The PDK used here is IHP SG13G2 with a modified .lib file: the timing, capacitance and power values were changed, while the .lef, .gds and wire RC files are unchanged. All results below are for the modified .lib, and differ from what the original PDK gives.

<file path="src/rtl/ascii_num_parser_if.sv">
// Character-in / result-out bundle for the ASCII number parser.
// master: character source and result consumer side; slave: the parser.
// Handshakes are valid/ready on both the character and the result channel.
interface ascii_num_parser_if #(
    parameter int WIDTH = 32
);
    logic [7:0]       in_data;
    logic             in_valid;
    logic             in_ready;
    logic [WIDTH-1:0] out_value;
    logic             out_hex;
    logic             out_error;
    logic             out_valid;
    logic             out_ready;

    modport master (
        output in_data, in_valid, out_ready,
        input  in_ready, out_value, out_hex, out_error, out_valid
    );

    modport slave (
        input  in_data, in_valid, out_ready,
        output in_ready, out_value, out_hex, out_error, out_valid
    );
endinterface

</file>
<file path="src/rtl/ascii_num_parser.sv">
// Purpose: parse whitespace-terminated ASCII decimal (optional '-') or 'h'-prefixed hex tokens into WIDTH-bit values.
// Latency: result valid the cycle after the terminating whitespace is accepted; one dead input cycle per token.
// Backpressure: in_ready drops while a result is pending; result is held until out_ready. Macro ASCII_NUM_UNDERSCORE_EN enables '_' separators.
module ascii_num_parser #(
    parameter int WIDTH = 32
) (
    input  logic                clk,
    input  logic                rst_n,
    ascii_num_parser_if.slave   bus
);

    typedef enum logic [2:0] {
        IDLE = 3'd0,
        DEC  = 3'd1,
        HEX  = 3'd2,
        SKIP = 3'd3,
        OUT  = 3'd4
    } state_t;

    localparam logic [WIDTH+3:0] TEN     = (WIDTH+4)'(10);
    localparam logic [WIDTH-1:0] NEG_LIM = {1'b1, {(WIDTH-1){1'b0}}};
    localparam logic [WIDTH-1:0] ONE     = {{(WIDTH-1){1'b0}}, 1'b1};

    state_t           state_q, state_d;
    logic [WIDTH-1:0] acc_q, acc_d;
    logic             neg_q, neg_d;
    logic             hex_q, hex_d;
    logic             err_q, err_d;
    logic [7:0]       ndig_q, ndig_d;

    logic [7:0]       c;
    logic             is_ws, is_dec, is_alpha, is_minus, is_h, is_us;
    logic [3:0]       nib;
    logic [WIDTH+3:0] dec_wide, hex_wide;
    logic             dec_ovf, hex_ovf;
    logic             in_rdy, in_fire;
    logic [7:0]       ndig_inc;
    logic             term_err;

    assign c        = bus.in_data;
    assign in_rdy   = rst_n && (state_q != OUT);
    assign in_fire  = bus.in_valid && in_rdy;
    assign ndig_inc = (ndig_q == 8'hFF) ? ndig_q : ndig_q + 8'd1;
    // A terminator closes the token; an empty digit field or a too-large negative magnitude is an error.
    assign term_err = (ndig_q == 8'd0) || (neg_q && (acc_q > NEG_LIM));

    // Character classification and next-accumulator candidates with overflow detection.
    always_comb begin
        is_ws    = (c == 8'h20) || (c == 8'h09) || (c == 8'h0A) || (c == 8'h0D);
        is_dec   = (c >= 8'h30) && (c <= 8'h39);
        is_alpha = ((c >= 8'h61) && (c <= 8'h66)) || ((c >= 8'h41) && (c <= 8'h46));
        is_minus = (c == 8'h2D);
        is_h     = (c == 8'h68) || (c == 8'h48);
        is_us    = (c == 8'h5F);
        nib      = 4'h0;
        if (is_dec) begin
            nib = c[3:0];
        end else if (is_alpha) begin
            nib = c[3:0] + 4'd9;
        end
        // Exact value of acc*10+d and acc*16+d; any bit above WIDTH means overflow.
        dec_wide = ({4'b0000, acc_q} * TEN) + {{WIDTH{1'b0}}, nib};
        hex_wide = {acc_q, nib};
        dec_ovf  = |dec_wide[WIDTH+3:WIDTH];
        hex_ovf  = |hex_wide[WIDTH+3:WIDTH];
    end

    // Next-state and token accumulation.
    always_comb begin
        state_d = state_q;
        acc_d   = acc_q;
        neg_d   = neg_q;
        hex_d   = hex_q;
        err_d   = err_q;
        ndig_d  = ndig_q;
        unique case (state_q)
            IDLE: begin
                if (in_fire) begin
                    if (is_ws) begin
                        state_d = IDLE;
                    end else if (is_dec) begin
                        // acc is zero here, so dec_wide is just the digit.
                        acc_d  = dec_wide[WIDTH-1:0];
                        ndig_d = 8'd1;
                        if (dec_ovf) begin
                            err_d   = 1'b1;
                            state_d = SKIP;
                        end else begin
                            state_d = DEC;
                        end
                    end else if (is_minus) begin
                        neg_d   = 1'b1;
                        ndig_d  = 8'd0;
                        state_d = DEC;
                    end else if (is_h) begin
                        hex_d   = 1'b1;
                        ndig_d  = 8'd0;
                        state_d = HEX;
                    end else begin
                        err_d   = 1'b1;
                        state_d = SKIP;
                    end
                end
            end
            DEC: begin
                if (in_fire) begin
                    if (is_dec) begin
                        if (dec_ovf) begin
                            err_d   = 1'b1;
                            state_d = SKIP;
                        end else begin
                            acc_d  = dec_wide[WIDTH-1:0];
                            ndig_d = ndig_inc;
                        end
                    end else if (is_ws) begin
                        err_d   = err_q || term_err;
                        state_d = OUT;
                    end
`ifdef ASCII_NUM_UNDERSCORE_EN
                    else if (is_us && (ndig_q != 8'd0)) begin
                        state_d = DEC;
                    end
`endif
                    else begin
                        err_d   = 1'b1;
                        state_d = SKIP;
                    end
                end
            end
            HEX: begin
                if (in_fire) begin
                    if (is_dec || is_alpha) begin
                        if (hex_ovf) begin
                            err_d   = 1'b1;
                            state_d = SKIP;
                        end else begin
                            acc_d  = hex_wide[WIDTH-1:0];
                            ndig_d = ndig_inc;
                        end
                    end else if (is_ws) begin
                        err_d   = err_q || term_err;
                        state_d = OUT;
                    end
`ifdef ASCII_NUM_UNDERSCORE_EN
                    else if (is_us && (ndig_q != 8'd0)) begin
                        state_d = HEX;
                    end
`endif
                    else begin
                        err_d   = 1'b1;
                        state_d = SKIP;
                    end
                end
            end
            SKIP: begin
                if (in_fire && is_ws) begin
                    err_d   = 1'b1;
                    state_d = OUT;
                end
            end
            OUT: begin
                if (bus.out_ready) begin
                    acc_d   = '0;
                    neg_d   = 1'b0;
                    hex_d   = 1'b0;
                    err_d   = 1'b0;
                    ndig_d  = 8'd0;
                    state_d = IDLE;
                end
            end
            default: begin
                state_d = IDLE;
            end
        endcase
    end

    // State and token registers with synchronous active-low reset.
    always_ff @(posedge clk) begin
        if (!rst_n) begin
            state_q <= IDLE;
            acc_q   <= '0;
            neg_q   <= 1'b0;
            hex_q   <= 1'b0;
            err_q   <= 1'b0;
            ndig_q  <= 8'd0;
        end else begin
            state_q <= state_d;
            acc_q   <= acc_d;
            neg_q   <= neg_d;
            hex_q   <= hex_d;
            err_q   <= err_d;
            ndig_q  <= ndig_d;
        end
    end

    // Result fields are derived from held registers, so they stay stable through OUT.
    assign bus.in_ready  = in_rdy;
    assign bus.out_valid = (state_q == OUT);
    assign bus.out_hex   = (state_q == OUT) && hex_q;
    assign bus.out_error = (state_q == OUT) && err_q;
    assign bus.out_value = ((state_q == OUT) && !err_q) ? (neg_q ? (~acc_q + ONE) : acc_q) : '0;

endmodule

</file>
<file path="src/flat_wrapper.sv">
// flat-port wrapper written by rule: the top's interface ports become plain ports
module ascii_num_parser_flat 
#(
    parameter int WIDTH = 32
)
  (clk, rst_n, bus_in_data, bus_in_valid, bus_out_ready, bus_in_ready, bus_out_value, bus_out_hex, bus_out_error, bus_out_valid);
  ascii_num_parser_if #(.WIDTH(WIDTH)) bus_i ();
  input  logic clk;
  input  logic rst_n;
  input wire logic [$bits(bus_i.in_data)-1:0] bus_in_data;
  input wire logic [$bits(bus_i.in_valid)-1:0] bus_in_valid;
  input wire logic [$bits(bus_i.out_ready)-1:0] bus_out_ready;
  output wire logic [$bits(bus_i.in_ready)-1:0] bus_in_ready;
  output wire logic [$bits(bus_i.out_value)-1:0] bus_out_value;
  output wire logic [$bits(bus_i.out_hex)-1:0] bus_out_hex;
  output wire logic [$bits(bus_i.out_error)-1:0] bus_out_error;
  output wire logic [$bits(bus_i.out_valid)-1:0] bus_out_valid;
  assign bus_i.in_data = bus_in_data;
  assign bus_i.in_valid = bus_in_valid;
  assign bus_i.out_ready = bus_out_ready;
  assign bus_in_ready = bus_i.in_ready;
  assign bus_out_value = bus_i.out_value;
  assign bus_out_hex = bus_i.out_hex;
  assign bus_out_error = bus_i.out_error;
  assign bus_out_valid = bus_i.out_valid;
  ascii_num_parser #(.WIDTH(WIDTH)) u_core (.clk(clk), .rst_n(rst_n), .bus(bus_i));
endmodule
</file>
<file path="config.mk">
export PLATFORM = ihp-sg13g2
export DESIGN_NAME = ascii_num_parser_flat
export DESIGN_NICKNAME = d
export VERILOG_FILES = /design/src/rtl/ascii_num_parser_if.sv /design/src/rtl/ascii_num_parser.sv /design/src/flat_wrapper.sv
export SDC_FILE = /design/constraint.sdc
export NUM_CORES = 1
export LEC_CHECK = 0
export ABC_AREA = 1
export ABC_CLOCK_PERIOD_IN_PS = 4400
export BUFFER_PORTS_ARGS = -buffer_cell sg13g2_buf_4
export CAP_MARGIN = 40
export CORE_MARGIN = 20
export CORE_UTILIZATION = 60
export CTS_CLUSTER_DIAMETER = 30
export CTS_CLUSTER_SIZE = 8
export DETAILED_ROUTE_END_ITERATION = 10
export LIB_FILES = /design/modified/sg13g2_stdcell_typ_1p20V_25C.lib
export PLACE_DENSITY = 0.79
export SYNTH_ARGS = -nofsm -noshare
export SYNTH_HDL_FRONTEND = slang
export SYNTH_SLANG_ARGS = --single-unit
</file>
<file path="constraint.sdc">
create_clock -name clk -period 4.4 [get_ports clk]
set_input_delay 0.88 -clock clk [delete_from_list [all_inputs] [get_ports clk]]
set_output_delay 0.88 -clock clk [all_outputs]
set_load 0.02 [all_outputs]
</file>
<file path="ihp-sg13g2_excerpts/config.mk">
# Some lines of ihp-sg13g2/config.mk
# A value set with ?= is a default, which the design's own settings replace.
export DONT_USE_CELLS += \
sg13g2_lgcp_1 \
sg13g2_sighold \
sg13g2_slgcp_1 \
sg13g2_dfrbp_2
export IO_PLACER_V ?= Metal2
export IO_PLACER_H ?= Metal3
export MIN_ROUTING_LAYER    ?= Metal2
export MAX_ROUTING_LAYER    ?= Metal5
</file>
<file path="ihp-sg13g2_excerpts/tech.lef">
# Some lines of ihp-sg13g2/lef/sg13g2_tech.lef
LAYER Metal2
  TYPE ROUTING ;
  DIRECTION VERTICAL ;
  PITCH 0.48 ;
  WIDTH 0.20 ;
END Metal2
LAYER Metal3
  TYPE ROUTING ;
  DIRECTION HORIZONTAL ;
  PITCH 0.42 ;
  WIDTH 0.20 ;
END Metal3
LAYER Metal4
  TYPE ROUTING ;
  DIRECTION VERTICAL ;
  PITCH 0.48 ;
  WIDTH 0.20 ;
END Metal4
LAYER Metal5
  TYPE ROUTING ;
  DIRECTION HORIZONTAL ;
  PITCH 0.42 ;
  WIDTH 0.20 ;
END Metal5
# Some lines of ihp-sg13g2/lef/sg13g2_stdcell.lef
SITE CoreSite
  CLASS CORE ;
  SIZE 0.48 BY 3.78 ;
END CoreSite
</file>
<file path="ihp-sg13g2_excerpts/setRC.tcl">
# Some lines of ihp-sg13g2/setRC.tcl
# kohm/um and pF/um, for estimates until the routed wires are extracted.
set_layer_rc -layer Metal2 -resistance 2.53519E-03 -capacitance 1.69121E-04
set_layer_rc -layer Metal3 -resistance 1.54329E-03 -capacitance 1.82832E-04
set_layer_rc -layer Metal4 -resistance 6.31424E-04 -capacitance 1.66454E-04
set_layer_rc -layer Metal5 -resistance 6.84051E-04 -capacitance 8.57431E-05
set_wire_rc -signal -resistance 2.07259E-03 -capacitance 1.73072E-04
set_wire_rc -clock -resistance 2.48603E-03 -capacitance 1.44812E-04
</file>
<file path="ihp-sg13g2_excerpts/modified/cells.lib">
/* Modified .lib (not the original IHP SG13G2 values) */
/* Excerpt of the modified library that the flow read. It holds, for a selection of cell families,
   the type with the most total area after synthesis (run 1). It also covers part of the worst setup
   path after synthesis (run 1). Some of that path's arcs have their delay table, with only the
   index points near the path's slews and loads. The other tables are samples, cut to their first
   index points. Other cells, attributes and tables are omitted. */
/* /design/modified/sg13g2_stdcell_typ_1p20V_25C.lib (modified) */
library (sg13g2_stdcell_typ_1p20V_25C) {
  delay_model : table_lookup;
  capacitive_load_unit (1,pf);
  leakage_power_unit : "1pW";
  time_unit : "1ns";
  voltage_unit : "1V";
  input_threshold_pct_fall : 50;
  input_threshold_pct_rise : 50;
  nom_voltage : 1.2;
  output_threshold_pct_fall : 50;
  output_threshold_pct_rise : 50;
  slew_lower_threshold_pct_fall : 20;
  slew_lower_threshold_pct_rise : 20;
  slew_upper_threshold_pct_fall : 80;
  slew_upper_threshold_pct_rise : 80;
  power_lut_template (POWER_7x7ds1) {
    variable_1 : input_transition_time;
    variable_2 : total_output_net_capacitance;
  }
  lu_table_template (TIMING_DELAY_7x7ds1) {
    variable_1 : input_net_transition;
    variable_2 : total_output_net_capacitance;
  }
  power_lut_template (passive_POWER_7x1ds1) {
    variable_1 : input_transition_time;
  }
  cell (sg13g2_a21oi_1) {
    area : 9.072;
    cell_leakage_power : 211.782;
    pin (Y) {
      direction : "output";
      function : "!((A1*A2)+B1)";
      max_capacitance : 0.3;
      timing () {
        related_pin : "A1";
        timing_sense : negative_unate;
        timing_type : combinational;
        cell_rise (TIMING_DELAY_7x7ds1) {
          index_1 ("0.0186, 0.0966");
          index_2 ("0.001, 0.0234");
          values ( \
            "0.0609833, 0.232314", \
            "0.0944421, 0.274511" \
          );
        }
      }
    }
    pin (A1) {
      direction : "input";
      capacitance : 0.0029235;
      rise_capacitance : 0.00289634;
      fall_capacitance : 0.00295066;
    }
    pin (A2) {
      direction : "input";
      capacitance : 0.00295801;
      rise_capacitance : 0.00300295;
      fall_capacitance : 0.00291307;
    }
    pin (B1) {
      direction : "input";
      capacitance : 0.00279194;
      rise_capacitance : 0.00286034;
      fall_capacitance : 0.00272356;
    }
  }
  cell (sg13g2_and2_1) {
    area : 9.072;
    cell_leakage_power : 169.26;
    pin (X) {
      direction : "output";
      function : "(A*B)";
      max_capacitance : 0.3;
      timing () {
        related_pin : "A";
        timing_sense : positive_unate;
        timing_type : combinational;
        cell_rise (TIMING_DELAY_7x7ds1) {
          index_1 ("0.0186, 0.0966");
          index_2 ("0.001, 0.0234");
          values ( \
            "0.053038, 0.108066", \
            "0.0787898, 0.134596" \
          );
        }
      }
    }
    pin (A) {
      direction : "input";
      capacitance : 0.00211032;
      rise_capacitance : 0.00211183;
      fall_capacitance : 0.00210881;
    }
    pin (B) {
      direction : "input";
      capacitance : 0.00210498;
      rise_capacitance : 0.00214928;
      fall_capacitance : 0.00206067;
    }
  }
  cell (sg13g2_buf_1) {
    area : 7.2576;
    cell_leakage_power : 188.642;
    pin (X) {
      direction : "output";
      function : "A";
      max_capacitance : 0.3;
    }
    pin (A) {
      direction : "input";
      capacitance : 0.00205968;
      rise_capacitance : 0.00208638;
      fall_capacitance : 0.00203299;
    }
  }
  cell (sg13g2_buf_8) {
    area : 23.5872;
    pin (X) {
      direction : "output";
      function : "A";
      max_capacitance : 2.4;
      timing () {
        related_pin : "A";
        timing_sense : positive_unate;
        timing_type : combinational;
        cell_fall (TIMING_DELAY_7x7ds1) {
          index_1 ("0.0186, 0.0966");
          index_2 ("0.001, 0.1872");
          values ( \
            "0.0825834, 0.168445", \
            "0.131259, 0.218706" \
          );
        }
      }
    }
    pin (A) {
      direction : "input";
      capacitance : 0.00779486;
      rise_capacitance : 0.00792505;
      fall_capacitance : 0.00766468;
    }
  }
  cell (sg13g2_dfrbpq_1) {
    area : 48.9888;
    cell_leakage_power : 495.201;
    pin (Q) {
      direction : "output";
      function : "IQ";
      max_capacitance : 0.3;
      timing () {
        related_pin : "CLK";
        timing_sense : non_unate;
        timing_type : rising_edge;
        cell_rise (TIMING_DELAY_7x7ds1) {
          index_1 ("0.0186, 0.0966");
          index_2 ("0.001, 0.0234");
          values ( \
            "0.206332, 0.292454", \
            "0.255926, 0.342807" \
          );
        }
      }
    }
    pin (CLK) {
      direction : "input";
      capacitance : 0.0026312;
      rise_capacitance : 0.00282088;
      fall_capacitance : 0.00240989;
      internal_power () {
        rise_power (passive_POWER_7x1ds1) {
          index_1 ("0.0186, 0.0966");
          values ( \
            "0.00983165, 0.00948784" \
          );
        }
      }
    }
    pin (D) {
      direction : "input";
      capacitance : 0.00134864;
      rise_capacitance : 0.00133905;
      fall_capacitance : 0.00135823;
    }
    pin (RESET_B) {
      direction : "input";
      capacitance : 0.00483233;
      rise_capacitance : 0.00484176;
      fall_capacitance : 0.00482446;
    }
    ff (IQ,IQN) {
      clear : "RESET_B'";
      clocked_on : "CLK";
      next_state : "D";
    }
  }
  cell (sg13g2_inv_1) {
    area : 5.4432;
    cell_leakage_power : 114.666;
    pin (Y) {
      direction : "output";
      function : "!(A)";
      max_capacitance : 0.3;
      internal_power () {
        related_pin : "A";
        rise_power (POWER_7x7ds1) {
          index_1 ("0.0186, 0.0966");
          index_2 ("0.001, 0.0234, 0.039");
          values ( \
            "0.00229274, 0.00294832, 0.00293931", \
            "0.00229206, 0.00258338, 0.00269914" \
          );
        }
      }
    }
    pin (A) {
      direction : "input";
      capacitance : 0.00312552;
      rise_capacitance : 0.00318193;
      fall_capacitance : 0.00306912;
    }
  }
  cell (sg13g2_inv_2) {
    area : 7.2576;
    pin (Y) {
      direction : "output";
      function : "!(A)";
      max_capacitance : 0.6;
      timing () {
        related_pin : "A";
        timing_sense : negative_unate;
        timing_type : combinational;
        cell_fall (TIMING_DELAY_7x7ds1) {
          index_1 ("0.0186, 0.0966, 0.174");
          index_2 ("0.001, 0.0468");
          values ( \
            "0.0216285, 0.0895836", \
            "0.0427726, 0.146561", \
            "0.0537028, 0.188987" \
          );
        }
      }
    }
    pin (A) {
      direction : "input";
      capacitance : 0.00618562;
      rise_capacitance : 0.00629628;
      fall_capacitance : 0.00607495;
    }
  }
  cell (sg13g2_nand2_1) {
    area : 7.2576;
    cell_leakage_power : 100.745;
    pin (Y) {
      direction : "output";
      function : "!(A*B)";
      max_capacitance : 0.3;
      internal_power () {
        related_pin : "B";
        rise_power (POWER_7x7ds1) {
          index_1 ("0.0186, 0.0966");
          index_2 ("0.001, 0.0234, 0.039");
          values ( \
            "0.00222505, 0.00239335, 0.00236519", \
            "0.00205104, 0.00223807, 0.002244" \
          );
        }
      }
    }
    pin (A) {
      direction : "input";
      capacitance : 0.00331882;
      rise_capacitance : 0.00336679;
      fall_capacitance : 0.00327085;
    }
    pin (B) {
      direction : "input";
      capacitance : 0.00342484;
      rise_capacitance : 0.00356043;
      fall_capacitance : 0.00328923;
    }
  }
  cell (sg13g2_nand2_2) {
    area : 10.8864;
    pin (Y) {
      direction : "output";
      function : "!(A*B)";
      max_capacitance : 0.6;
      timing () {
        related_pin : "A";
        timing_sense : negative_unate;
        timing_type : combinational;
        cell_fall (TIMING_DELAY_7x7ds1) {
          index_1 ("0.0186, 0.0966, 0.174");
          index_2 ("0.001, 0.0468");
          values ( \
            "0.0202641, 0.0937955", \
            "0.0355249, 0.124016", \
            "0.0441354, 0.150265" \
          );
        }
      }
    }
    pin (A) {
      direction : "input";
      capacitance : 0.00643036;
      rise_capacitance : 0.00653685;
      fall_capacitance : 0.00632388;
    }
    pin (B) {
      direction : "input";
      capacitance : 0.0065701;
      rise_capacitance : 0.00684516;
      fall_capacitance : 0.00629504;
    }
  }
  cell (sg13g2_nand3_1) {
    area : 9.072;
    pin (Y) {
      direction : "output";
      function : "!(A*B*C)";
      max_capacitance : 0.3;
      timing () {
        related_pin : "A";
        timing_sense : negative_unate;
        timing_type : combinational;
        cell_rise (TIMING_DELAY_7x7ds1) {
          index_1 ("0.0186, 0.0966");
          index_2 ("0.001, 0.0234, 0.039");
          values ( \
            "0.0187016, 0.0652527, 0.096817", \
            "0.0359848, 0.0966286, 0.129208" \
          );
        }
        cell_fall (TIMING_DELAY_7x7ds1) {
          index_1 ("0.0186, 0.0966");
          index_2 ("0.001, 0.0234");
          values ( \
            "0.0320686, 0.131577", \
            "0.050677, 0.158469" \
          );
        }
      }
    }
    pin (A) {
      direction : "input";
      capacitance : 0.00331174;
      rise_capacitance : 0.0033531;
      fall_capacitance : 0.00327037;
    }
    pin (B) {
      direction : "input";
      capacitance : 0.00346091;
      rise_capacitance : 0.00358215;
      fall_capacitance : 0.00333968;
    }
    pin (C) {
      direction : "input";
      capacitance : 0.00342605;
      rise_capacitance : 0.00356529;
      fall_capacitance : 0.0032868;
    }
  }
  cell (sg13g2_nor2_2) {
    area : 10.8864;
    cell_leakage_power : 310.16;
    pin (Y) {
      direction : "output";
      function : "!(A+B)";
      max_capacitance : 0.3;
      timing () {
        related_pin : "A";
        timing_sense : negative_unate;
        timing_type : combinational;
        cell_fall (TIMING_DELAY_7x7ds1) {
          index_1 ("0.0186, 0.0966, 0.174");
          index_2 ("0.001, 0.0234");
          values ( \
            "0.0271915, 0.0584394", \
            "0.0562234, 0.105761", \
            "0.0725522, 0.137756" \
          );
        }
      }
    }
    pin (A) {
      direction : "input";
      capacitance : 0.00504889;
      rise_capacitance : 0.00500911;
      fall_capacitance : 0.00508866;
    }
    pin (B) {
      direction : "input";
      capacitance : 0.00487576;
      rise_capacitance : 0.00500347;
      fall_capacitance : 0.00474803;
    }
  }
  cell (sg13g2_o21ai_1) {
    area : 9.072;
    cell_leakage_power : 221.62;
    pin (Y) {
      direction : "output";
      function : "!((A1+A2)*B1)";
      max_capacitance : 0.3;
      timing () {
        related_pin : "A1";
        timing_sense : negative_unate;
        timing_type : combinational;
        cell_rise (TIMING_DELAY_7x7ds1) {
          index_1 ("0.0186, 0.0966");
          index_2 ("0.001, 0.0234, 0.039");
          values ( \
            "0.0855571, 0.286243, 0.42366", \
            "0.122046, 0.327721, 0.4655" \
          );
        }
      }
    }
    pin (A1) {
      direction : "input";
      capacitance : 0.00286582;
      rise_capacitance : 0.00294455;
      fall_capacitance : 0.00278708;
    }
    pin (A2) {
      direction : "input";
      capacitance : 0.00283951;
      rise_capacitance : 0.00299841;
      fall_capacitance : 0.00268061;
    }
    pin (B1) {
      direction : "input";
      capacitance : 0.00272819;
      rise_capacitance : 0.00280468;
      fall_capacitance : 0.00265169;
    }
  }
  cell (sg13g2_or2_1) {
    area : 9.072;
    cell_leakage_power : 158.555;
    pin (X) {
      direction : "output";
      function : "(A+B)";
      max_capacitance : 0.3;
      timing () {
        related_pin : "A";
        timing_sense : positive_unate;
        timing_type : combinational;
        cell_rise (TIMING_DELAY_7x7ds1) {
          index_1 ("0.0186, 0.0966, 0.174");
          index_2 ("0.001, 0.0234, 0.039");
          values ( \
            "0.047348, 0.102766, 0.13925", \
            "0.0785655, 0.134424, 0.170952", \
            "0.0986975, 0.155286, 0.19178" \
          );
        }
      }
    }
    pin (A) {
      direction : "input";
      capacitance : 0.00239469;
      rise_capacitance : 0.00238552;
      fall_capacitance : 0.00240384;
    }
    pin (B) {
      direction : "input";
      capacitance : 0.00222821;
      rise_capacitance : 0.00227849;
      fall_capacitance : 0.00217791;
    }
  }
  cell (sg13g2_tiehi) {
    area : 7.2576;
    cell_leakage_power : 76.0666;
    pin (L_HI) {
      direction : "output";
      function : "1";
    }
  }
  cell (sg13g2_xnor2_1) {
    area : 14.5152;
    cell_leakage_power : 237.616;
    pin (Y) {
      direction : "output";
      function : "!(A^B)";
      max_capacitance : 0.3;
      timing () {
        related_pin : "A";
        timing_sense : non_unate;
        timing_type : combinational;
        cell_rise (TIMING_DELAY_7x7ds1) {
          index_1 ("0.0186, 0.0966, 0.174");
          index_2 ("0.001, 0.0234");
          values ( \
            "0.0712589, 0.244204", \
            "0.107339, 0.286344", \
            "0.129752, 0.322741" \
          );
        }
      }
    }
    pin (A) {
      direction : "input";
      capacitance : 0.00460987;
      rise_capacitance : 0.00463708;
      fall_capacitance : 0.00458265;
    }
    pin (B) {
      direction : "input";
      capacitance : 0.00417241;
      rise_capacitance : 0.00418988;
      fall_capacitance : 0.00415495;
    }
  }
}
</file>
# results with the modified .lib
Word-level counts from Yosys, hierarchy flattened
Index checks and enable logic that the tools add are counted.
{"block": "op_classes", "order_cmp": 7, "add_sub_neg": 4, "n_eq_ne": 33, "n_reduce_logical": 32, "n_bitwise": 1, "n_mux": 71, "mul": 1}
{"operator": "$mux 32", "count": 12}
{"operator": "$pmux 32 s4", "count": 1}
{"operator": "$mux 8", "count": 13}
{"operator": "$mux 3", "count": 13}
{"operator": "$add 36x4->36", "count": 1}
{"operator": "$mul 32x3->35 const B", "count": 1}
{"operator": "$add 32x1->32 const B", "count": 1}
{"operator": "$gt 32x32->1 const B", "count": 1}
{"operator": "$not 32->32", "count": 1}
{"operator": "$pmux 8 s4", "count": 1}
{"operator": "$eq 8x4->1 const B", "count": 3}
{"operator": "$mux 1", "count": 24}
{"operator": "$reduce_and 11->1", "count": 2}
{"operator": "$ne 2x1->1 const B", "count": 9}
{"operator": "$eq 8x6->1 const B", "count": 2}
{"operator": "$eq 8x7->1 const B", "count": 2}
{"operator": "$ge 8x7->1 const B", "count": 2}
{"operator": "$le 8x7->1 const B", "count": 2}
{"operator": "$pmux 3 s5", "count": 1}
{"operator": "$reduce_and 7->1", "count": 2}
{"operator": "$ne 2x2->1 const B", "count": 6}
{"operator": "$logic_and 1x1->1", "count": 10}
{"operator": "$reduce_and 10->1", "count": 1}
{"operator": "$ne 3x2->1 const B", "count": 3}
{"operator": "23 further kinds", "count": 35}
{"block": "totals", "register_bits": 46, "input_bits": 12}

Depth between registers and ports, before layout
Gate-level depths: netlist (run 1).
{"block": "depth", "depth_word": 12, "ltp_mapped": 46}

Worst setup path after synthesis (run 1)
No wires, ideal clock.
{"block": "synth_path", "path_kind": "input to register", "from": "input port bus_in_data[2]", "to": "register u_core.acc_q[15]", "path_slack_ns": 0.671, "arrival_time_ns": 3.573, "cell_stages": 32, "path_buffers": 3, "setup_time_ns": 0.157, "cell_sequence": "buf_8 nand2_2 nand3_1 nor2_2 nand2_2 nand2_2 nand2_2 nand3b_1 nand3_1 nand3_1 nor2_2 nand4_1 nor2_2 nand3_1 nor2_2 nand4_1 nor2b_2 nand4_1 nor2b_2 nand4_1 nor3_2 nand2_2 nand2_1 inv_2 nor2_2 nand2_2 nand2_2 nand3_1 buf_8 buf_8 nor2_2 nor2_2"}
{"block": "synth_via", "elab_chain_cells": 10, "word_cells_on_any_way": 36, "classes_between": "add/sub (2); order compare (6); eq/ne (9); mux (9); reduce/logical (10)"}
{"element": "start, declared", "line": "flat_wrapper.sv:10", "source": "input wire logic [$bits(bus_i.in_data)-1:0] bus_in_data;"}
{"element": "$ge 8x7->1 or $le 8x7->1 (tied branches)", "line": "ascii_num_parser.sv:51", "source": "is_alpha = ((c >= 8'h61) && (c <= 8'h66)) || ((c >= 8'h41) && (c <= 8'h46));"}
{"element": "$logic_and 1x1->1", "line": "ascii_num_parser.sv:51"}
{"element": "$logic_or 1x1->1", "line": "ascii_num_parser.sv:51"}
{"element": "$mux 4", "line": "ascii_num_parser.sv:58", "source": "end else if (is_alpha) begin"}
{"element": "$mux 4", "line": "ascii_num_parser.sv:56", "source": "if (is_dec) begin"}
{"element": "$add 36x4->36", "line": "ascii_num_parser.sv:62", "source": "dec_wide = ({4'b0000, acc_q} * TEN) + {{WIDTH{1'b0}}, nib};"}
{"element": "$mux 32 (on tied branches)", "line": "ascii_num_parser.sv:108, ascii_num_parser.sv:81"}
{"element": "$mux 32 (on tied branches)", "line": "ascii_num_parser.sv:107, ascii_num_parser.sv:79"}
{"element": "$mux 32 (on tied branches)", "line": "ascii_num_parser.sv:106, ascii_num_parser.sv:78"}
{"element": "$pmux 32 s4", "line": "ascii_num_parser.sv:76", "source": "unique case (state_q)"}
{"element": "end signal, assigned", "line": "ascii_num_parser.sv:181", "source": "acc_q <= '0;"}
{"element": "end signal, assigned", "line": "ascii_num_parser.sv:188", "source": "acc_q <= acc_d;"}
{"element": "end, declared", "line": "ascii_num_parser.sv:25", "source": "logic [WIDTH-1:0] acc_q, acc_d;"}
Several ways; a longest one is shown, not always the timed one. The select of a mux whose other input is x is not followed.
A chain may end at the register's enable or synchronous reset.

Worst setup path after layout (run 1)
{"block": "layout_path", "from": "register u_core.acc_q[2]", "to": "output port bus_out_value[31]"}
{"block": "layout_via", "elab_chain_cells": 4}
{"element": "$not 32->32", "line": "ascii_num_parser.sv:201", "source": "assign bus.out_value = ((state_q == OUT) && !err_q) ? (neg_q ? (~acc_q + ONE) : acc_q) : '0;"}
{"element": "$add 32x1->32", "line": "ascii_num_parser.sv:201"}
{"element": "$mux 32 (2 in series)", "line": "ascii_num_parser.sv:201"}
{"element": "end, declared", "line": "flat_wrapper.sv:14", "source": "output wire logic [$bits(bus_i.out_value)-1:0] bus_out_value;"}
No other way between the ends.

The excerpt's cells in the synthesized netlist (run 1)
{"cell_type": "nand2_1", "count": 337, "total_area_um2": 2445.8}
{"cell_type": "dfrbpq_1", "count": 46, "total_area_um2": 2253.5}
{"cell_type": "nand3_1", "count": 108, "total_area_um2": 979.8}
{"cell_type": "inv_1", "count": 179, "total_area_um2": 974.3}
{"cell_type": "o21ai_1", "count": 93, "total_area_um2": 843.7}
{"cell_type": "nor2_2", "count": 65, "total_area_um2": 707.6}
{"cell_type": "nand2_2", "count": 61, "total_area_um2": 664.1}
{"cell_type": "buf_1", "count": 45, "total_area_um2": 326.6}
{"cell_type": "a21oi_1", "count": 32, "total_area_um2": 290.3}
{"cell_type": "xnor2_1", "count": 9, "total_area_um2": 130.6}
{"cell_type": "and2_1", "count": 14, "total_area_um2": 127.0}
{"cell_type": "buf_8", "count": 5, "total_area_um2": 117.9}
{"cell_type": "inv_2", "count": 6, "total_area_um2": 43.5}
{"cell_type": "or2_1", "count": 2, "total_area_um2": 18.1}
{"cell_type": "tiehi", "count": 1, "total_area_um2": 7.3}
{"cell_type": "other types (20)", "count": 246, "total_area_um2": 2520.2}
{"cell_type": "total", "count": 1249, "total_area_um2": 12450.4}

Cell delays on the worst setup path before layout (run 1)
No wires, ideal clock.
{"block": "synth_path_start", "path_kind": "input to register", "port_arrival_ns": 0.8800}
{"cell_type": "buf_8", "pins": "A to X", "edges": "fall to fall", "in_slew_ns": 0.0000, "fanout": 5, "output_load_pF": 0.0193, "arc_delay_ns": 0.0794, "out_arrival_ns": 0.9594}
{"cell_type": "nand2_2", "pins": "A to Y", "edges": "fall to rise", "in_slew_ns": 0.0291, "fanout": 2, "output_load_pF": 0.0062, "arc_delay_ns": 0.0225, "out_arrival_ns": 0.9819}
{"cell_type": "nand3_1", "pins": "B to Y", "edges": "rise to fall", "in_slew_ns": 0.0180, "fanout": 1, "output_load_pF": 0.0048, "arc_delay_ns": 0.0553, "out_arrival_ns": 1.0372}
{"cell_type": "nor2_2", "pins": "B to Y", "edges": "fall to rise", "in_slew_ns": 0.0465, "fanout": 7, "output_load_pF": 0.0246, "arc_delay_ns": 0.1321, "out_arrival_ns": 1.1692}
{"cell_type": "nand2_2", "pins": "A to Y", "edges": "rise to fall", "in_slew_ns": 0.1380, "fanout": 1, "output_load_pF": 0.0063, "arc_delay_ns": 0.0515, "out_arrival_ns": 1.2207}
{"cell_type": "nand2_2", "pins": "A to Y", "edges": "fall to rise", "in_slew_ns": 0.0377, "fanout": 2, "output_load_pF": 0.0097, "arc_delay_ns": 0.0283, "out_arrival_ns": 1.2490}
{"cell_type": "nand2_2", "pins": "A to Y", "edges": "rise to fall", "in_slew_ns": 0.0276, "fanout": 3, "output_load_pF": 0.0092, "arc_delay_ns": 0.0354, "out_arrival_ns": 1.2844}
{"cell_type": "nand3b_1", "pins": "A_N to Y", "edges": "fall to fall", "in_slew_ns": 0.0309, "fanout": 4, "output_load_pF": 0.0124, "arc_delay_ns": 0.1107, "out_arrival_ns": 1.3951}
{"cell_type": "nand3_1", "pins": "A to Y", "edges": "fall to rise", "in_slew_ns": 0.0941, "fanout": 3, "output_load_pF": 0.0093, "arc_delay_ns": 0.0578, "out_arrival_ns": 1.4529}
{"cell_type": "nand3_1", "pins": "A to Y", "edges": "rise to fall", "in_slew_ns": 0.0470, "fanout": 4, "output_load_pF": 0.0145, "arc_delay_ns": 0.1006, "out_arrival_ns": 1.5536}
{"cell_type": "nor2_2", "pins": "B to Y", "edges": "fall to rise", "in_slew_ns": 0.1048, "fanout": 2, "output_load_pF": 0.0065, "arc_delay_ns": 0.0843, "out_arrival_ns": 1.6378}
{"cell_type": "nand4_1", "pins": "A to Y", "edges": "rise to fall", "in_slew_ns": 0.0689, "fanout": 3, "output_load_pF": 0.0117, "arc_delay_ns": 0.1181, "out_arrival_ns": 1.7559}
{"cell_type": "[... 8 more ...]"}
{"cell_type": "nor3_2", "pins": "C to Y", "edges": "fall to rise", "in_slew_ns": 0.1391, "fanout": 4, "output_load_pF": 0.0148, "arc_delay_ns": 0.1658, "out_arrival_ns": 2.8398}
{"cell_type": "nand2_2", "pins": "A to Y", "edges": "rise to fall", "in_slew_ns": 0.1632, "fanout": 2, "output_load_pF": 0.0066, "arc_delay_ns": 0.0556, "out_arrival_ns": 2.8955}
{"cell_type": "nand2_1", "pins": "A to Y", "edges": "fall to rise", "in_slew_ns": 0.0410, "fanout": 1, "output_load_pF": 0.0063, "arc_delay_ns": 0.0331, "out_arrival_ns": 2.9286}
{"cell_type": "inv_2", "pins": "A to Y", "edges": "rise to fall", "in_slew_ns": 0.0293, "fanout": 1, "output_load_pF": 0.0051, "arc_delay_ns": 0.0310, "out_arrival_ns": 2.9596}
{"cell_type": "nor2_2", "pins": "A to Y", "edges": "fall to rise", "in_slew_ns": 0.0201, "fanout": 2, "output_load_pF": 0.0099, "arc_delay_ns": 0.0764, "out_arrival_ns": 3.0360}
{"cell_type": "nand2_2", "pins": "A to Y", "edges": "rise to fall", "in_slew_ns": 0.0692, "fanout": 3, "output_load_pF": 0.0123, "arc_delay_ns": 0.0506, "out_arrival_ns": 3.0866}
{"cell_type": "nand2_2", "pins": "A to Y", "edges": "fall to rise", "in_slew_ns": 0.0412, "fanout": 3, "output_load_pF": 0.0100, "arc_delay_ns": 0.0294, "out_arrival_ns": 3.1161}
{"cell_type": "nand3_1", "pins": "A to Y", "edges": "rise to fall", "in_slew_ns": 0.0327, "fanout": 1, "output_load_pF": 0.0077, "arc_delay_ns": 0.0655, "out_arrival_ns": 3.1816}
{"cell_type": "buf_8", "pins": "A to X", "edges": "fall to fall", "in_slew_ns": 0.0658, "fanout": 10, "output_load_pF": 0.0970, "arc_delay_ns": 0.1568, "out_arrival_ns": 3.3384}
{"cell_type": "buf_8", "pins": "A to X", "edges": "fall to fall", "in_slew_ns": 0.0685, "fanout": 10, "output_load_pF": 0.0475, "arc_delay_ns": 0.1354, "out_arrival_ns": 3.4738}
{"cell_type": "nor2_2", "pins": "B to Y", "edges": "fall to rise", "in_slew_ns": 0.0454, "fanout": 1, "output_load_pF": 0.0050, "arc_delay_ns": 0.0588, "out_arrival_ns": 3.5326}
{"cell_type": "nor2_2", "pins": "A to Y", "edges": "rise to fall", "in_slew_ns": 0.0513, "fanout": 1, "output_load_pF": 0.0014, "arc_delay_ns": 0.0400, "out_arrival_ns": 3.5726}
{"block": "synth_path_end", "arrival_time_ns": 3.5726, "required_time_ns": 4.2432, "path_slack_ns": 0.6706}

# results with the modified .lib
==> impl_results.md, run 1 <==
* Crit path kind: reg2out
* Cell count after synthesis at 1,249
* Synth area leaders: nand2_1 20%, dfrbpq_1 18%, nand3_1 7.9%, inv_1 7.8%, o21ai_1 6.8%
* Initial Util at 62.03%
* Initial DRC count at 434
* Slew HR at 76.47%
* Final nets at 1,344
* DIE HEIGHT at 184.1 um
* WL Metal2 at 13.38 mm
* Reg2Reg Depth at 31
* Placer Congestion at 0.4866
* Area delta synth->final at 7.053%
* CP delay by family, top: simple AND/OR/NAND/NOR gates
* Critical-path top delay cell: dfrbpq_1
* P per Cell Area at 331.7 nW/um2
* Tightest Pin Transition at 0.5899 ns
* Max rail drop VDD at 0.01081 V
* R2r endpoint: u_core.acc_q[5]$_SDFFE_PN0P_
* Worst setup margin at 0.3268 ns
* Max-cap violation count at 0
* Worst hold margin at 0.4353 ns
* Count of input and output buffers at 47
* Max-fanout violation count at 0
* Total Power at 4.421 mW
* DIE AREA at 33,870 um2
* Fmax at 0.2455 GHz
* GR Overflow Total at 0
* CTS tree: done
* Hold Path Sink: u_core.hex_q$_SDFFE_PN0P_
* Setup TNS at 0 ns
* Synth top area share at 19.64%
* CP Launch Type: flip-flop
* WP data arrival at 3.19 ns
* LEAKAGE at 638.9 nW
* Status: complete, no violations
* Remaining antenna violation count at 0
* Netlist cell types at 35
* Pin count of the biggest net entering global routing at 9
* Most Frequent Cell on Critical Path: inv_1
* Worst hold path class: reg2reg
* Critical path endpoint category: primary output
* Average wire per standard cell at 18.56 um
* Yosys warnings at 1
* Number of hold buffers added after CTS at 0
* Clock transition at the registers of the reported paths at 0.04 ns
* HP Start: u_core.hex_q$_SDFFE_PN0P_
* DR DRC count at 0
* Max stage delay on crit path at 0.31 ns
* Slew Limit Fails at 0
* Core ar. at 20,070 um2
* Die Wd at 184.1 um
* Number of vias per cell at 5.683
* # diodes at 0
* First-pass GRT wire length at 41.26 mm
* Max layer used: Metal4
* GRT Util Overall at 9.973%
* Max FO, Critical Path at 6
* Clock Tree Buf Depth at 2
* Worst EP required at 3.52 ns
* Ports at 48
* Total clock sinks at 46
* #FFs+latches synth at 46
* Hpwl dp at 20.53 mm
* Pre-CTS WS at 0.06622 ns
* H-Tree Depth at 3
* Flop2flop setup slack at 0.64 ns
* Initial antenna violation count at 0
* DR pass1 iterations at 4
* Setup Viol. Count Final at 0
* Share of cells above drive strength 1 at 15.69%
* RSZ-0062 raised after global routing: yes
* DR WL Metal3 at 10.03 mm
* Worst Skew at 0.006319 ns
* Via count at 7,570
* Netlist Area Pre-Place at 12,450 um2
* Syn Area/Cell at 9.968 um2
* Clk Tree Root Cell: buf_8
* Rows at 37
* # Taps at 0
* Top cell type by total area after synthesis: nand2_1
* Final min period at 4.073 ns
* Bufs and invs on worst path at 7
* Final period utilization at 92.57%
* CP Cell Sequence: nor2_1 -> nand2b_1 -> nand2b_1 -> nor2_1 -> inv_1 -> nor2_1 -> nand2_1 -> nor2_2 -> and2_1 -> inv_1 -> nor2_1 -> inv_1 -> nor2_1 -> inv_1 -> nor3_1 -> inv_1 -> nor3_2 -> inv_1 -> nor3_2 -> nand3_1 -> nand3_1 -> nand2_1 -> a21oi_1 -> buf_4
* Cts bufs inserted at 9
* Vias in the first global route at 7,134
* Hold Path Depth at 3
* Hold Fails Final Rpt at 0
* Routed wl Metal4 at 1.313 mm
* FF-to-FF Start: u_core.acc_q[0]$_SDFFE_PN0P_
* Register area share after synthesis at 18.10%
* Clock Latency Late Sink at 0.23 ns
* Routed WL at 24.72 mm
[final cells by class]
type | instances | area, um2
Clock buffer | 9 | 212.3
Clock inverter | 2 | 10.89
Fill cell | 1210 | 6744
Inverter | 187 | 1040
Multi-Input combinational cell | 947 | 8346
Sequential cell | 46 | 2253
Tie cell | 46 | 333.8
Timing Repair Buffer | 95 | 1132
[kinds of logic after synthesis]
group / count (synthesis) / share of synthesized area, %
AOI/OAI and AO/OA: 138 / 10.45
xor gates and xnor gates: 14 / 1.632
buffers and inverters: 255 / 14.95
DFF: 46 / 18.10
other: 1 / 0.05829
and+or+nand+nor: 795 / 54.81
[worst max-delay path by stage]
stage | slack, ns | depth (start not counted) | startpoint | to
floorplan | 0.67 | 32 | bus_in_data[2] | u_core.acc_q[15]$_SDFFE_PN0P_
global placement | 0.22 | 32 | bus_in_data[6] | u_core.acc_q[16]$_SDFFE_PN0P_
detailed placement | 0.07 | 32 | bus_in_data[6] | u_core.acc_q[16]$_SDFFE_PN0P_
CTS | 0.12 | 25 | u_core.acc_q[3]$_SDFFE_PN0P_ | bus_out_value[31]
global route | -0.04 | 25 | u_core.acc_q[1]$_SDFFE_PN0P_ | bus_out_value[31]
finish | 0.33 | 24 | u_core.acc_q[2]$_SDFFE_PN0P_ | bus_out_value[31]
[flip-flops by register name (all words and copies together), names as in the netlist]
register	cells
u_core.state_q	3
u_core.hex_q	1
u_core.ndig_q	8
u_core.acc_q	32
u_core.err_q	1
u_core.neg_q	1
[layer usage]
layer   vias up  track usage, %
Metal4        0               0
Metal5        -               0
Metal3      249           14.70
Metal2     3288           26.60
Metal1     4033               -
[where the power goes]
| group | switching [mW] | total, mW | internal (mW) |
|---|---|---|---|
| Sequential | 0.178 | 0.935 | 0.758 |
| Clock | 0.109 | 0.333 | 0.224 |
| Combinational | 1.88 | 3.15 | 1.27 |
| Total | 2.16 | 4.42 | 2.26 |
[Yosys cell counts]
cell type and instances:
a22oi_1 1, nor3_2 1, nand3_1 108, buf_16 5, or2_1 2, nor2b_2 3, inv_1 179, buf_2 7
and2_1 14, dfrbpq_1 46, nand2_2 61, xnor2_1 9, inv_4 2, nand2_1 337, a21oi_1 32, nand4_1 28
nor2b_1 14, xor2_1 5, a21o_1 10, buf_8 5, nand2b_1 33, nor3_1 15, nor4_1 1, buf_1 45
nor2_2 65, tiehi 1, or4_1 1, and4_1 1, o21ai_1 93, and3_1 10, nand3b_1 11, a221oi_1 2
inv_2 6, buf_4 6, nor2_1 90
[per-stage QoR]
stage,cell area (um2),util (%),cells
after floorplan,12780,-,1294
after global placement,13050,64.99,1316
after detailed placement,13050,64.99,1316
after CTS,13270,66.10,1327
after global routing,13330,66.40,1332
final,13330,66.40,1332
[cell usage in the layout, fill, tap and decap left out, drive strengths merged]
cell type  instances
and4               1
a21o              10
and2              14
a21oi             32
nor2b             17
nand4             28
dfrbpq            46
nor3              16
o21ai             93
or4                1
nand3b            11
a221oi             2
inv              189
nand3            108
tiehi             46
nand2b            33
nand2            398
xor2               5
a22oi              1
or2                2
xnor2              9
nor2             155
buf              104
and3              10
nor4               1
[worst register-to-register path: cells and delay by family (launching register included)]
| family | cells | stage delay [ns] |
|---|---|---|
| buf+inv | 5 | 0.63 |
| xor+xnor | 1 | 0.11 |
| simple gates | 25 | 2.60 |
| flops | 1 | 0.25 |
[what timing repair did]
item | 4_1_cts | 5_1_grt
setup buffers | 0 | 5
setup endpoints to repair | 0 | 21
gates resized for setup | 0 | 5
(Power assumes the default switching activity.)
==> run 2: changes to the inputs <==
ABC_AREA = default   (was 1)
PLACE_DENSITY = 0.78   (was 0.79)
# results with the modified .lib
==> run 2 against run 1 <==
  * Register-to-register slack lost 0.37 ns
  * First-iteration DRC count grew 89%
  * Synthesized cell count grew 10%
  * Clock skew is essentially flat
  * Largest power group unchanged
  * Non-clock buffer count grew 116
  * Sequential power shrank 39%
  * Synthesized area grew 24%
  * Critical path depth shrank 6
  * Hold slack lost 0.043 ns
  * Highest routed layer is now Metal5
  * Sequential cell count is the same
  * Final area grew 24%
==> impl_results.md, run 2 <==
* Status: complete, no violations
* Max stage delay on crit path at 0.37 ns
* Placer Congestion at 0.5201
* Register area share after synthesis at 14.56%
* Area post-placement at 16,230 um2
* Share of cells above drive strength 1 at 5.737%
* Initial DRC count at 820
* Synth top area share at 14.56%
* Critical-path top delay cell: dfrbpq_1
* Remaining antenna violation count at 0
* First-pass GRT wire length at 57.89 mm
* Sw Pwr at 0.5230 mW
* Initial antenna violation count at 0
* Total clock sinks at 46
* Rows at 41
* DIE HEIGHT at 200.6 um
* # diodes at 0
* Fmax at 0.2423 GHz
* Largest registers: u_core.acc_q x32, u_core.ndig_q x8, u_core.state_q x3
* Synth area leaders: dfrbpq_1 15%, xnor2_1 8.3%, o21ai_1 7.7%, a221oi_1 7.3%, a21oi_1 6.3%
* Hold Path Depth at 2
* Flop2flop setup slack at 0.27 ns
* Fillers at 1,425
* Hold Fails Final Rpt at 0
* R2r endpoint: u_core.acc_q[8]$_SDFFE_PN0P_
* Flop pwr share at 36.0%
* Die Wd at 200.6 um
* WP data arrival at 4.14 ns
* Setup Viol. Count Final at 0
* Vias in the first global route at 9,409
* Fin util at 66.65%
* Clock transition at the registers of the reported paths at 0.04 ns
* CP Launch Type: flip-flop
* RSZ-0062 raised after global routing: yes
* Cell with the most instances after synthesis: nor2_1
* Worst Skew at 0.006767 ns
* Final period utilization at 93.80%
* Critical path endpoint category: flip-flop
* # Taps at 0
* Slew Limit Fails at 0
* Core ar. at 24,850 um2
* LEAKAGE at 798.2 nW
* Number of hold buffers added after CTS at 0
* Via count at 10,050
* P per Cell Area at 95.70 nW/um2
* Worst Setup EP: u_core.acc_q[8]$_SDFFE_PN0P_
* DR pass1 iterations at 5
* Largest reg by FF count: u_core.acc_q
* Commonest non-fill, non-tap cell in the layout: buf_1
* Max-cap violation count at 0
* Syn Area/Cell at 11.22 um2
* Clock Latency Late Sink at 0.23 ns
* Pin count of the biggest net entering global routing at 9
* Logic pwr share at 43.4%
* Yosys warnings at 1
* Max-fanout violation count at 0
* Max rail drop VDD at 0.001729 V
* Final min period at 4.127 ns
* Netlist Area Pre-Place at 15,480 um2
* DR DRC count at 0
* Area of the multi-input gates at 11,510 um2
* Internal power at 1.061 mW
* Clock Tree Buf Depth at 2
* Top_reg_cell synth: dfrbpq_1
* Setup TNS at 0 ns
* Switching Fraction at 33.00%
* Number of vias per cell at 6.706
* Final nets at 1,511
* Most Frequent Cell on Critical Path: a221oi_1
* Average wire per standard cell at 24.00 um
* Area delta synth->final at 6.999%
* Slew HR at 80.69%
* Most frequent cells in the layout: 150 x buf_1, 133 x nor2_1, 132 x o21ai_1, 117 x nand2_1, 107 x a21oi_1
* GR Overflow Total at 0
* FF-to-FF Start: u_core.acc_q[11]$_SDFFE_PN0P_
* Cts bufs inserted at 9
* Netlist cell types at 36
* Worst EP required at 4.41 ns
* Clk Tree Root Cell: buf_8
* #FFs+latches synth at 46
* Worst hold margin at 0.3923 ns
* Crit path kind: reg2reg
* CP Cell Sequence: buf_1 -> buf_2 -> o21ai_1 -> a21oi_1 -> nor4_2 -> a221oi_1 -> buf_1 -> inv_1 -> a221oi_1 -> nand3_1 -> or4_1 -> nor4_2 -> nand4_1 -> a221oi_1 -> a21o_2 -> nand2_2 -> buf_1 -> a221oi_1
* Hpwl dp at 28.98 mm
* Initial Util at 62.29%
* Clock network fraction of total power at 20.6%
* Max FO, Critical Path at 8
* Top cell type by total area after synthesis: dfrbpq_1
* Synth cell count leaders: 133 x nor2_1, 132 x o21ai_1, 117 x nand2_1
* Crit. Startpoint: u_core.acc_q[11]$_SDFFE_PN0P_
* FF/Latch Area at 2253 um2
* Worst hold path class: reg2reg
* Design area at 16,560 um2
* Tightest Pin Transition at 0.4843 ns
* H-Tree Depth at 3
* CTS tree: done
* Reg2Reg Depth at 18
* Count of input and output buffers at 47
* Cell count after synthesis at 1,380
* Ports at 48
* DIE AREA at 40,240 um2
* GRT Util Overall at 11.79%
* Routed WL at 35.97 mm
* Max reg flops at 32
## run 2: changes by cell type after synthesis, moves of 45 or more
cell	before	now
nor2_2	65	1
nand2_2	61	2
a21oi_1	32	107
nand3_1	108	63
xnor2_1	9	89
nand2_1	337	117
a221oi_1	2	78
inv_1	179	54
## run 2: layout make-up
type | count | area share [%]
Clock inverter | 2 | 0.06574
Timing Repair Buffer | 211 | 11.64
Tie cell | 46 | 2.016
Sequential cell | 46 | 13.61
Inverter | 56 | 1.885
Clock buffer | 9 | 1.282
Multi-Input combinational cell | 1129 | 69.51
## run 2: cell families after synthesis
kind of cell    after synthesis  share of synthesized area [%]
compound gates              381                          26.27
xor+xnor                    122                          11.44
buf+inv                     204                          11.28
flops                        46                          14.56
mux                           9                          1.055
other cells                   1                        0.04690
simple gates                617                          35.35
## run 2: through the flow
step	std cells	setup WS [ns]	power, mW
3_3_place_gp	1481	0.1983	1.233
5_1_grt	1499	-0.04248	1.669
3_5_place_dp	1481	0.1395	1.242
4_1_cts	1492	0.2106	1.568
6_report	1499	0.2730	1.585
2_1_floorplan	1425	0.5982	1.122
## run 2: worst min-delay path by stage
| stage | startpoint | to | slack, ns |
|---|---|---|---|
| 3_5_place_dp | u_core.hex_q$_SDFFE_PN0P_ | u_core.hex_q$_SDFFE_PN0P_ | 0.37 |
| 2_1_floorplan | u_core.hex_q$_SDFFE_PN0P_ | u_core.hex_q$_SDFFE_PN0P_ | 0.34 |
| 6_report | u_core.hex_q$_SDFFE_PN0P_ | u_core.hex_q$_SDFFE_PN0P_ | 0.39 |
| 5_1_grt | u_core.hex_q$_SDFFE_PN0P_ | u_core.hex_q$_SDFFE_PN0P_ | 0.43 |
| 3_3_place_gp | u_core.hex_q$_SDFFE_PN0P_ | u_core.hex_q$_SDFFE_PN0P_ | 0.37 |
| 4_1_cts | u_core.hex_q$_SDFFE_PN0P_ | u_core.hex_q$_SDFFE_PN0P_ | 0.39 |
## run 2: worst max-delay path, delay by kind of cell, from the launching register on
family,cells,cell delay [ns]
flops,1,0.37
buf+inv,5,0.96
simple gates,6,0.97
compound gates,7,1.58
## run 2: per-layer routing
layer,routed length (um),GRT usage [%],share of wire (%),vias up
Metal1,-,-,-,5056
Metal4,1973,0.2111,5.5,2
Metal2,17590,29.03,49,4609
Metal3,16400,19.02,46,386
Metal5,8,0,0.022,-
## run 2: timing repair
| item | CTS | global route |
|---|---|---|
| setup buffers | 0 | 7 |
| endpoints found under the setup margin | 0 | 37 |
| gates resized for setup | 0 | 10 |
## run 2: power groups by stage
stage                     logic, mW  clock network [mW]  registers (mW)
after floorplan               0.575                   0           0.547
after global placement        0.658                   0           0.575
after detailed placement      0.667                   0           0.575
after CTS                     0.671               0.328           0.569
after global routing          0.753               0.342           0.574
final                         0.688               0.327           0.570
